===== config.mk =====
export PLATFORM = asap7
export DESIGN_NAME = imm_extend_pipe
export DESIGN_NICKNAME = d
export VERILOG_FILES = /design/src/rtl/imm_ext_pkg.sv /design/src/rtl/imm_ext_core.sv /design/src/rtl/imm_extend_pipe.sv
export SDC_FILE = /design/constraint.sdc
export NUM_CORES = 1
export LEC_CHECK = 0
export ABC_CLOCK_PERIOD_IN_PS = 245
export BUFFER_PORTS_ARGS = -buffer_cell BUFx4_ASAP7_75t_R
export CAP_MARGIN = 10
export CELL_PAD_IN_SITES_DETAIL_PLACEMENT = 1
export CELL_PAD_IN_SITES_GLOBAL_PLACEMENT = 2
export CORE_MARGIN = 1
export CORE_UTILIZATION = 35
export CORNER = BC
export CTS_CLUSTER_DIAMETER = 5
export DETAILED_ROUTE_END_ITERATION = 10
export PLACE_DENSITY = 0.85
export SLEW_MARGIN = 20
export SYNTH_ARGS = -nofsm -noshare
export SYNTH_HDL_FRONTEND = slang
export SYNTH_SLANG_ARGS = --single-unit

===== constraint.sdc =====
# times in ps, capacitances in fF
create_clock -name clock -period 245 [get_ports clock]
set_input_delay 49 -clock clock [delete_from_list [all_inputs] [get_ports clock]]
set_output_delay 49 -clock clock [all_outputs]
set_load 1 [all_outputs]

===== src/rtl/imm_ext_pkg.sv =====
// Shared encodings for the immediate extender: extension modes and skid-buffer states.
// Pure declarations; no logic and no latency of its own.
package imm_ext_pkg;

    typedef enum logic [1:0] {
        MODE_SIGN  = 2'd0,
        MODE_ZERO  = 2'd1,
        MODE_UPPER = 2'd2,
        MODE_SHAMT = 2'd3
    } imm_mode_e;

    typedef enum logic [1:0] {
        BUF_EMPTY = 2'd0,
        BUF_ONE   = 2'd1,
        BUF_FULL  = 2'd2
    } buf_state_e;

    // MIPS-style shift amount field position inside the immediate
    localparam int SHAMT_LSB = 6;
    localparam int SHAMT_W   = 5;

    localparam int STATS_W = 16;

endpackage


===== src/rtl/imm_ext_core.sv =====
// Combinational immediate extension: SIGN, ZERO, UPPER (LUI-style) and SHAMT field extraction.
// Zero latency; no handshake, the caller registers the result.
module imm_ext_core
    import imm_ext_pkg::*;
#(
    parameter int IN_W  = 16,
    parameter int OUT_W = 32
) (
    input  logic [IN_W-1:0]  immediate,
    input  logic [1:0]       mode,
    output logic [OUT_W-1:0] result
);

    always_comb begin
        result = '0;
        case (imm_mode_e'(mode))
            MODE_SIGN:  result = {{(OUT_W-IN_W){immediate[IN_W-1]}}, immediate};
            MODE_ZERO:  result = {{(OUT_W-IN_W){1'b0}}, immediate};
            MODE_UPPER: result = {immediate, {(OUT_W-IN_W){1'b0}}};
            MODE_SHAMT: result = {{(OUT_W-SHAMT_W){1'b0}},
                                  immediate[SHAMT_LSB+SHAMT_W-1:SHAMT_LSB]};
            default:    result = '0;
        endcase
    end

endmodule


===== src/rtl/imm_extend_pipe.sv =====
// Registered immediate extender behind a two-entry skid buffer; IMM_EXT_STATS_EN adds neg_count.
// One-cycle latency when empty; in_ready is a flop that drops only when both entries are held.
module imm_extend_pipe
    import imm_ext_pkg::*;
#(
    parameter int IN_W  = 16,
    parameter int OUT_W = 32
) (
    input  logic             clock,
    input  logic             reset,
    input  logic             in_valid,
    output logic             in_ready,
    input  logic [IN_W-1:0]  immediate,
    input  logic [1:0]       mode,
    input  logic             flush,
    output logic             out_valid,
    input  logic             out_ready,
    output logic [OUT_W-1:0] extendedImmediate
`ifdef IMM_EXT_STATS_EN
    ,
    output logic [STATS_W-1:0] neg_count
`endif
);

    buf_state_e       state_q, state_d;
    logic [OUT_W-1:0] ext_result;
    logic [OUT_W-1:0] head_q, head_d;
    logic [OUT_W-1:0] tail_q, tail_d;
    logic             in_ready_q;
    logic             out_valid_q;
    logic             accept;
    logic             deliver;

    imm_ext_core #(
        .IN_W  (IN_W),
        .OUT_W (OUT_W)
    ) u_core (
        .immediate (immediate),
        .mode      (mode),
        .result    (ext_result)
    );

    assign accept  = in_valid && in_ready_q;
    assign deliver = out_valid_q && out_ready;

    // head is always the entry on the output; tail only holds the younger entry in FULL
    always_comb begin
        state_d = state_q;
        head_d  = head_q;
        tail_d  = tail_q;
        if (flush) begin
            state_d = BUF_EMPTY;
        end else begin
            case (state_q)
                BUF_EMPTY: begin
                    if (accept) begin
                        state_d = BUF_ONE;
                        head_d  = ext_result;
                    end
                end
                BUF_ONE: begin
                    if (accept && deliver) begin
                        head_d = ext_result;
                    end else if (accept) begin
                        state_d = BUF_FULL;
                        tail_d  = ext_result;
                    end else if (deliver) begin
                        state_d = BUF_EMPTY;
                    end
                end
                BUF_FULL: begin
                    if (deliver) begin
                        state_d = BUF_ONE;
                        head_d  = tail_q;
                    end
                end
                default: state_d = BUF_EMPTY;
            endcase
        end
    end

    // Handshake outputs are registered from the next state so they never depend on inputs
    always_ff @(posedge clock) begin
        if (reset) begin
            state_q     <= BUF_EMPTY;
            head_q      <= '0;
            tail_q      <= '0;
            in_ready_q  <= 1'b1;
            out_valid_q <= 1'b0;
        end else begin
            state_q     <= state_d;
            head_q      <= head_d;
            tail_q      <= tail_d;
            in_ready_q  <= (state_d != BUF_FULL);
            out_valid_q <= (state_d != BUF_EMPTY);
        end
    end

    assign in_ready          = in_ready_q;
    assign out_valid         = out_valid_q;
    assign extendedImmediate = head_q;

`ifdef IMM_EXT_STATS_EN
    logic [STATS_W-1:0] neg_q;

    // Inputs dropped by a same-cycle flush were never taken, so they are not counted
    always_ff @(posedge clock) begin
        if (reset) begin
            neg_q <= '0;
        end else if (accept && !flush && (mode == MODE_SIGN) && immediate[IN_W-1]) begin
            neg_q <= neg_q + STATS_W'(1);
        end
    end

    assign neg_count = neg_q;
`endif

endmodule


After elaboration in Yosys (flattened, before gate mapping)
Index checks and enable logic that the tools add are counted.
Widths: inputs -> output; s select.
Cells by class
  equality and inequality tests: 9
  mux-type cells: 12
  bitwise operators: 2
  reductions and logical operators: 9
Operator list (count)
  $pmux 32 s4: 1
  $mux 32: 3
  $pmux 32 s3: 1
  $mux 2: 6
  $ne 2x2->1 const B: 4
  $eq 2x2->1 const B: 3
  $pmux 2 s3: 1
  $reduce_and 5->1: 1
  $eq 2x1->1 const B: 2
  $logic_not 2->1: 2
  $reduce_and 4->1: 1
  $logic_and 1x1->1: 3
  $reduce_bool 3->1: 1
  $not 1->1: 2
  $reduce_bool 2->1: 1
Word-level totals
  register bits after elaboration: 68
  logic and storage cells: 37

Depth between registers and ports, before layout
Gate-level depths: netlist of the first run.
  depth after elaboration: 7
  gate-level depth with buffers: 8
  gate-level depth less buffers: 5

Modules after synthesis
A second synthesis of the first run with hierarchy kept.
Unflattened totals
  cells, all modules: 434
  area total of the unflattened synthesis: 52.546 µm²
By module, submodules not included
  imm_extend_pipe: instances 1, cells each 377, area an instance 46.700 µm², seq. area each 19.829 µm²
  imm_ext_core: instances 1, cells each 57, area an instance 5.847 µm², seq. area each 0.000 µm²

Worst setup path after synthesis of the first run
Ideal clock, no wire load.
  kind: in2reg
  from: input port mode[1]
  to: register tail_q[30]
  library setup time: 15.2 ps
  arrival: 170.4 ps
  setup slack: 59.4 ps
  stages on the path: 8
  path buffers: 3
  cells stage by stage: BUFx3 > INVx1 > AND3x1 > BUFx3 > BUFx6f > AOI21x1 > NAND2x1 > OA211x2
On the way
  cells in the longest elaborated chain, start to end: 2
RTL lines
  start, declared: line imm_extend_pipe.sv:14  | input logic [1:0] mode,
  $eq 2x2->1, or another cell as far along: line imm_ext_core.sv:16  | case (imm_mode_e'(mode))
  $pmux 32 s4 (*): line imm_ext_core.sv:16
  end signal, assigned: line imm_extend_pipe.sv:93  | tail_q <= tail_d;
  end, declared: line imm_extend_pipe.sv:28  | logic [OUT_W-1:0] tail_q, tail_d;
Every way passes the cells marked *; elsewhere a longest branch is shown, timed or not.
A chain may end at the register's enable or synchronous reset.

Final worst setup path of the first run
  from: register state_q[1]
  to: register head_q[11], in the netlist extendedImmediate[11]
On the way
  cells in the longest elaborated chain, start to end: 3
RTL lines
  start, declared: line imm_extend_pipe.sv:25  | buf_state_e state_q, state_d;
  start signal, assigned: line imm_extend_pipe.sv:91  | state_q <= state_d;
  $eq 2x1->1, or another cell as far along: line imm_extend_pipe.sv:54  | case (state_q)
  $ne 2x2->1 (no line) or $reduce_bool 3->1 (tied branches)
  $reduce_and 5->1 (no line)
  end signal, assigned: line imm_extend_pipe.sv:86  | head_q <= '0;
  end signal, assigned: line imm_extend_pipe.sv:92  | head_q <= head_d;
  end, declared: line imm_extend_pipe.sv:27  | logic [OUT_W-1:0] head_q, head_d;
Parallel ways exist; a longest one is shown, timed or not.

==> impl_metrics.toml, run 1 <==
[min_path]
hold_path_class = "input port to flop"

[floorplan]
initial_core_util_pct = 35.8
die_h_um = 14.1
ios = 57
dieArea_um2 = 198
rows = 44
die_w_um = 14.1
core_um2 = 142

[cts]
numCtsBuffers = 9
worstSkewPairLatency_ps = 46
ctsLongestPathBuffers = 2
cts.sinks = 68
root_buffer = "BUFx4"
cts_hold_buffers = 0
htree_levels = 3
cts.clk_slew.worst_paths_ps = 17
cts_setup_buffers = 0
cts_tree = "done"
cts_resized = 0

[logic_synthesis]
syn_area_per_cell_um2 = 0.128
synth_comb_area_leader = "compound AO/OA/AOI/OAI gates"
ys.warnings.count = 1
synth_seq_cells = 68
synth_xor_area_share_pct = 0
yosys-top-cells-area = "DFFHQNx1, OA211x2, AOI211x1"
synth.top_cell.area_share_pct = 38.9
synth_compound_area_share_pct = 36.4
ys_types = 26
yosys.area.top_type = "DFFHQNx1"
synthesis.area_um2 = 50.9
synthAdderAreaFrac_pct = 0.258
syn_nets = 421
synth_cells = 398
synth-simple-area-share_pct = 12.2
yosysSeqAreaShare_pct = 38.9

[timing]
fin_crit_sh_pct = 87.5
slew_headroom_pct = 64.6
fin_crit_ps = 214
maxSlewViolCount = 0
finalHoldViolCount = 0
fin_ws_ps = 30.6
fmax_mhz = 4660
fin_skew_ps = 2.52
tightest_slew_ps = 113
rsz0062_at_grt = "false"
fin_hold_ws_ps = 29.3
setup-tns-final_ps = 0
setup_violations = 0

[run]
max_cap_violations = 0

[setup_path]
crit_path_start_kind = "flop"
crit_path_max_incr_delay_ps = 60
path_max_fanout = 32
critPathRequiredTime_ps = 278
cp.arrival_ps = 248
crit_family = "compound AO/OA/AOI/OAI gates"
path_buf_inv = 1
cp_slowest_cell = "DFFHQNx1"
critPathKind = "flop to flop"
end_kind = "flop"
cp_cell_sequence = "INVx3, AND4x1, OA31x2, OA211x2, AOI211x1"

[final_layout]
num-fill-cells = 889
fin_cells = 530
area.growth.synth_to_final_pct = 15.8
nNetsFinal = 460
n_antenna_cell = 0
multi_input_area_um2 = 24.9
seq_area_um2 = 19.8
drive_gt1_share_pct = 33.3
final_area_um2 = 59.0
fin_util_pct = 41.4

[placement]
place_inst = 514
gp_congestion = 0.519
dp_hpwl_um = 757
placed_area_um2 = 56.8
port_buffers = 56
post-place-ws_ps = 22.6

[global_route]
grt-ovfl-total = 0
busiest_layer = "M2"
grt_pass1_vias = 3600
grt_util_m3_pct = 14.1
track_usage_pct = 7.17
grtUsagem2_pct = 16.1
grt_pass1_wl_um = 1780
grt_max_degree = 52
grt_util_m4_pct = 1.74

[pwr]
ir_worst_vdd_mv = 4.29
p_leak_nw = 36.0
power_density_nw_per_um2 = 16600
power_mw = 0.978

[routing]
m4_length_um = 70
vias_per_cell = 6.73
wl_m2_um = 467
vias = 3565
ant_nets = 0
drc_errors = 0
drt_iter0_drc = 60
drt_first_pass_iters = 4
totalWireLength_um = 1110
wl_m3_um = 529
wl_per_cell_um = 2.10

[outcome]
status = "complete, no violations"
## cells by family (layout without fill, tap and decap cells)
| group | after synthesis | count (layout) |
|---|---|---|
| AOI/OAI and AO/OA | 156 | 156 |
| adders and majority gates | 1 | 1 |
| buffers and inverters | 103 | 147 |
| DFF | 68 | 68 |
| and+or+nand+nor | 70 | 70 |
## per-layer routing
metal | vias to the layer above | part of all wire, %
M7 | - | 0
M6 | 0 | 0
M5 | 0 | 4.0
M4 | 43 | 6.3
M3 | 144 | 48
M2 | 1938 | 42
M1 | 1440 | -
## worst reg2reg max path: cells and delay by family, from the launching register on
kind,cells,stage delay (ps)
AND/OR/NAND/NOR,1,19
AO/OA/AOI/OAI,3,109
flip-flops,1,60
buffers and inverters,1,14
## worst paths after layout
kind	start	to	slack [ps]	cells past startpoint
hold / removal	mode[0]	tail_q[31]$_SDFFE_PP0P_	29	3
setup reg to reg	state_q[1]$_SDFF_PP0_	extendedImmediate[11]$_SDFFE_PP0P_	31	5
hold reg to reg	tail_q[8]$_SDFFE_PP0P_	tail_q[8]$_SDFFE_PP0P_	40	1
setup / recovery	state_q[1]$_SDFF_PP0_	extendedImmediate[11]$_SDFFE_PP0P_	31	5
## Yosys cell counts
cell type	n
AND4x1	3
BUFx4f	1
AOI21x1	21
AO22x1	5
NOR2x1	7
OA21x2	14
OA211x2	39
OR3x1	29
AND5x1	1
AND3x1	2
AOI211x1	24
BUFx2	15
MAJx2	1
AND2x2	5
DFFHQNx1	68
NAND2x1	22
INVx2	2
AO21x1	33
BUFx6f	4
OAI21x1	16
AO21x2	3
BUFx3	16
OR4x2	1
INVx3	1
OA31x2	1
INVx1	64
## report_power, final
part           leakage [nW]  switching, mW  internal, mW
registers              11.1         0.0116         0.442
logic                  23.0         0.0752        0.0715
clock network          1.86          0.154         0.223
total                  36.0          0.241         0.736
## cells in the final DEF (no fill, tap or decap), types with 2 or more instances in the layout
| cell | Yosys | routed |
|---|---|---|
| DFFHQNx1 | 68 | 68 |
| BUFx4 | 0 | 65 |
| INVx1 | 64 | 64 |
| OA211x2 | 39 | 39 |
| AO21x1 | 33 | 33 |
| OR3x1 | 29 | 29 |
| AOI211x1 | 24 | 24 |
| NAND2x1 | 22 | 22 |
| AOI21x1 | 21 | 21 |
| OAI21x1 | 16 | 16 |
| OA21x2 | 14 | 14 |
| NOR2x1 | 7 | 7 |
| BUFx3 | 16 | 7 |
| AND2x2 | 5 | 5 |
| AO22x1 | 5 | 5 |
| AND4x1 | 3 | 3 |
| AO21x2 | 3 | 3 |
| INVx2 | 2 | 2 |
| INVx3 | 1 | 2 |
| AND3x1 | 2 | 2 |
| BUFx12 | 0 | 2 |
| BUFx4f | 1 | 2 |
## layout make-up
cell class / count / share of cell area (%)
repair buffers: 64 / 11.0
clock buffers: 15 / 3.61
multi-input cells: 227 / 42.2
inverters: 67 / 5.07
clock inverters: 1 / 0.124
flip-flops and latches: 68 / 33.6
well taps: 88 / 4.35
## state kept, by name, summed over array words and instances (netlist names)
| name | flops |
|---|---|
| extendedImmediate | 32 |
| in_ready | 1 |
| out_valid | 1 |
| state_q | 2 |
| tail_q | 32 |
No activity file was read; power rests on OpenSTA's default activity.
==> inputs of run 2 (changes only) <==
--- a/config.mk
+++ b/config.mk
@@ -5,7 +5,7 @@
 export SDC_FILE = /design/constraint.sdc
 export NUM_CORES = 1
 export LEC_CHECK = 0
-export ABC_CLOCK_PERIOD_IN_PS = 245
+export ABC_CLOCK_PERIOD_IN_PS = 240
 export BUFFER_PORTS_ARGS = -buffer_cell BUFx4_ASAP7_75t_R
 export CAP_MARGIN = 10
 export CELL_PAD_IN_SITES_DETAIL_PLACEMENT = 1
==> constraint.sdc (replaced) <==
# times in ps, capacitances in fF
create_clock -name clock -period 240 [get_ports clock]
set_input_delay 48 -clock clock [delete_from_list [all_inputs] [get_ports clock]]
set_output_delay 48 -clock clock [all_outputs]
set_load 1 [all_outputs]
==> run 2 against run 1 <==
  * Critical path depth did not move
  * Sequential cell count did not move
  * Power fell by 2.7%
  * Worst setup slack got worse by 1.6 ps
  * Design area fell by 0.12%
  * Clock skew fell by 0.22 ps
  * Cell count rose by 0.19%
  * Die area did not move
  * Combinational power barely moved
  * Via count rose by 1.3%
  * Sequential power rose by 2%
  * Critical path type unchanged
==> impl_metrics.toml, run 2 (same netlist as run 1, synthesis figures left out) <==
[timing]
fin_crit_sh_pct = 87.9
fmax_mhz = 4740
finalHoldViolCount = 0
rsz0062_at_grt = "false"
setup-tns-final_ps = 0
maxSlewViolCount = 0
fin_crit_ps = 211
slew_headroom_pct = 66.5
tightest_slew_ps = 107
fin_skew_ps = 2.30
fin_hold_ws_ps = 28.5
setup_violations = 0

[final_layout]
multi_input_area_um2 = 24.9
fin_util_pct = 41.4
num-fill-cells = 879
area.growth.synth_to_final_pct = 15.7
final_area_um2 = 58.9
seq_area_um2 = 19.8
drive_gt1_share_pct = 33.4
nNetsFinal = 462
n_antenna_cell = 0
final_common_cell = "DFFHQNx1"
layout_common_cells = "DFFHQNx1, BUFx4, INVx1"

[cts]
htree_levels = 3
cts_tree = "done"
worstSkewPairLatency_ps = 47
cts_resized = 0
cts.clk_slew.worst_paths_ps = 15
cts.sinks = 68
root_buffer = "BUFx4"
cts_setup_buffers = 0
ctsLongestPathBuffers = 2
cts_hold_buffers = 0
numCtsBuffers = 9

[setup_path]
critPathKind = "flop to flop"
cp_slowest_cell = "DFFHQNx1"
r2r_end = "extendedImmediate[5]$_SDFFE_PP0P_"
reg2reg_depth = 5
crit_family = "compound AO/OA/AOI/OAI gates"
r2r_slack_ps = 29
crit_path_max_incr_delay_ps = 60
path_buf_inv = 1
path_max_fanout = 32
r2r-start = "state_q[1]$_SDFF_PP0_"
cp.arrival_ps = 245
cp_cell_sequence = "INVx3, AND4x1, OA31x2, OA211x2, AOI211x1"
critPathRequiredTime_ps = 274
crit_path_start_kind = "flop"
end_kind = "flop"

[pwr]
power_mw = 0.951
ir_worst_vdd_mv = 3.58
p_leak_nw = 36.0
power_density_nw_per_um2 = 16100

[routing]
wl_per_cell_um = 2.12
drt_iter0_drc = 75
wl_m2_um = 468
totalWireLength_um = 1120
drc_errors = 0
drt_first_pass_iters = 3
m4_length_um = 82
vias = 3611
ant_nets = 0
wl_m3_um = 532
vias_per_cell = 6.80

[global_route]
grt-ovfl-total = 0
grt_max_degree = 44
grt_pass1_wl_um = 1790
grt_pass1_vias = 3575
track_usage_pct = 7.25

[floorplan]
rows = 44
dieArea_um2 = 198
die_h_um = 14.1
initial_core_util_pct = 35.8
ios = 57
core_um2 = 142
die_w_um = 14.1

[placement]
dp_hpwl_um = 765
placed_area_um2 = 57.1
gp_congestion = 0.524
port_buffers = 56

[min_path]
min-delay-start = "mode[0]"
hold_path_class = "input port to flop"
whs_endpoint = "tail_q[31]$_SDFFE_PP0P_"
hold_depth = 3

[outcome]
status = "complete, no violations"

[run]
max_cap_violations = 0
[run 2: per-layer routing]
metal	track usage, %	up-vias	part of all wire [%]
M4	2.63	36	7.3
M5	2.64	0	3.6
M3	14.2	135	47
M6	0	0	0
M1	-	1443	-
M7	0	-	0
M2	15.9	1997	42
[run 2: layout make-up]
class	instances	share of cell area [%]
repair buffers	66	11.5
well taps	88	4.36
flip-flops and latches	68	33.7
multi-input cells	227	42.3
inverters	67	5.07
clock buffers	15	3.12
[run 2: where the power goes]
| part | internal, mW | leakage (nW) | switching, mW |
|---|---|---|---|
| Clock | 0.189 | 1.50 | 0.149 |
| Combinational | 0.0733 | 23.4 | 0.0769 |
| Sequential | 0.452 | 11.1 | 0.0117 |
[run 2: how the worst max path moves through the flow]
| stage | start | endpoint | cells past startpoint |
|---|---|---|---|
| 6_report | state_q[1]$_SDFF_PP0_ | extendedImmediate[5]$_SDFFE_PP0P_ | 5 |
| 5_1_grt | state_q[1]$_SDFF_PP0_ | extendedImmediate[12]$_SDFFE_PP0P_ | 5 |
| 4_1_cts | state_q[1]$_SDFF_PP0_ | extendedImmediate[5]$_SDFFE_PP0P_ | 5 |
| 3_5_place_dp | mode[1] | tail_q[23]$_SDFFE_PP0P_ | 7 |
| 3_3_place_gp | mode[1] | tail_q[23]$_SDFFE_PP0P_ | 7 |
| 2_1_floorplan | mode[1] | tail_q[30]$_SDFFE_PP0P_ | 8 |
[run 2: metrics by stage]
stage               instances  setup slack [ps]
detailed placement        516              25.6
finish                    531              29.1
global placement          516              28.8
floorplan                 398              55.4
global route              531              20.1
CTS                       531              30.1
[run 2: worst min-delay path, cell delays in order]
cell	delay [ps]
BUFx4	16
OA21x2	16
AOI211x1	7
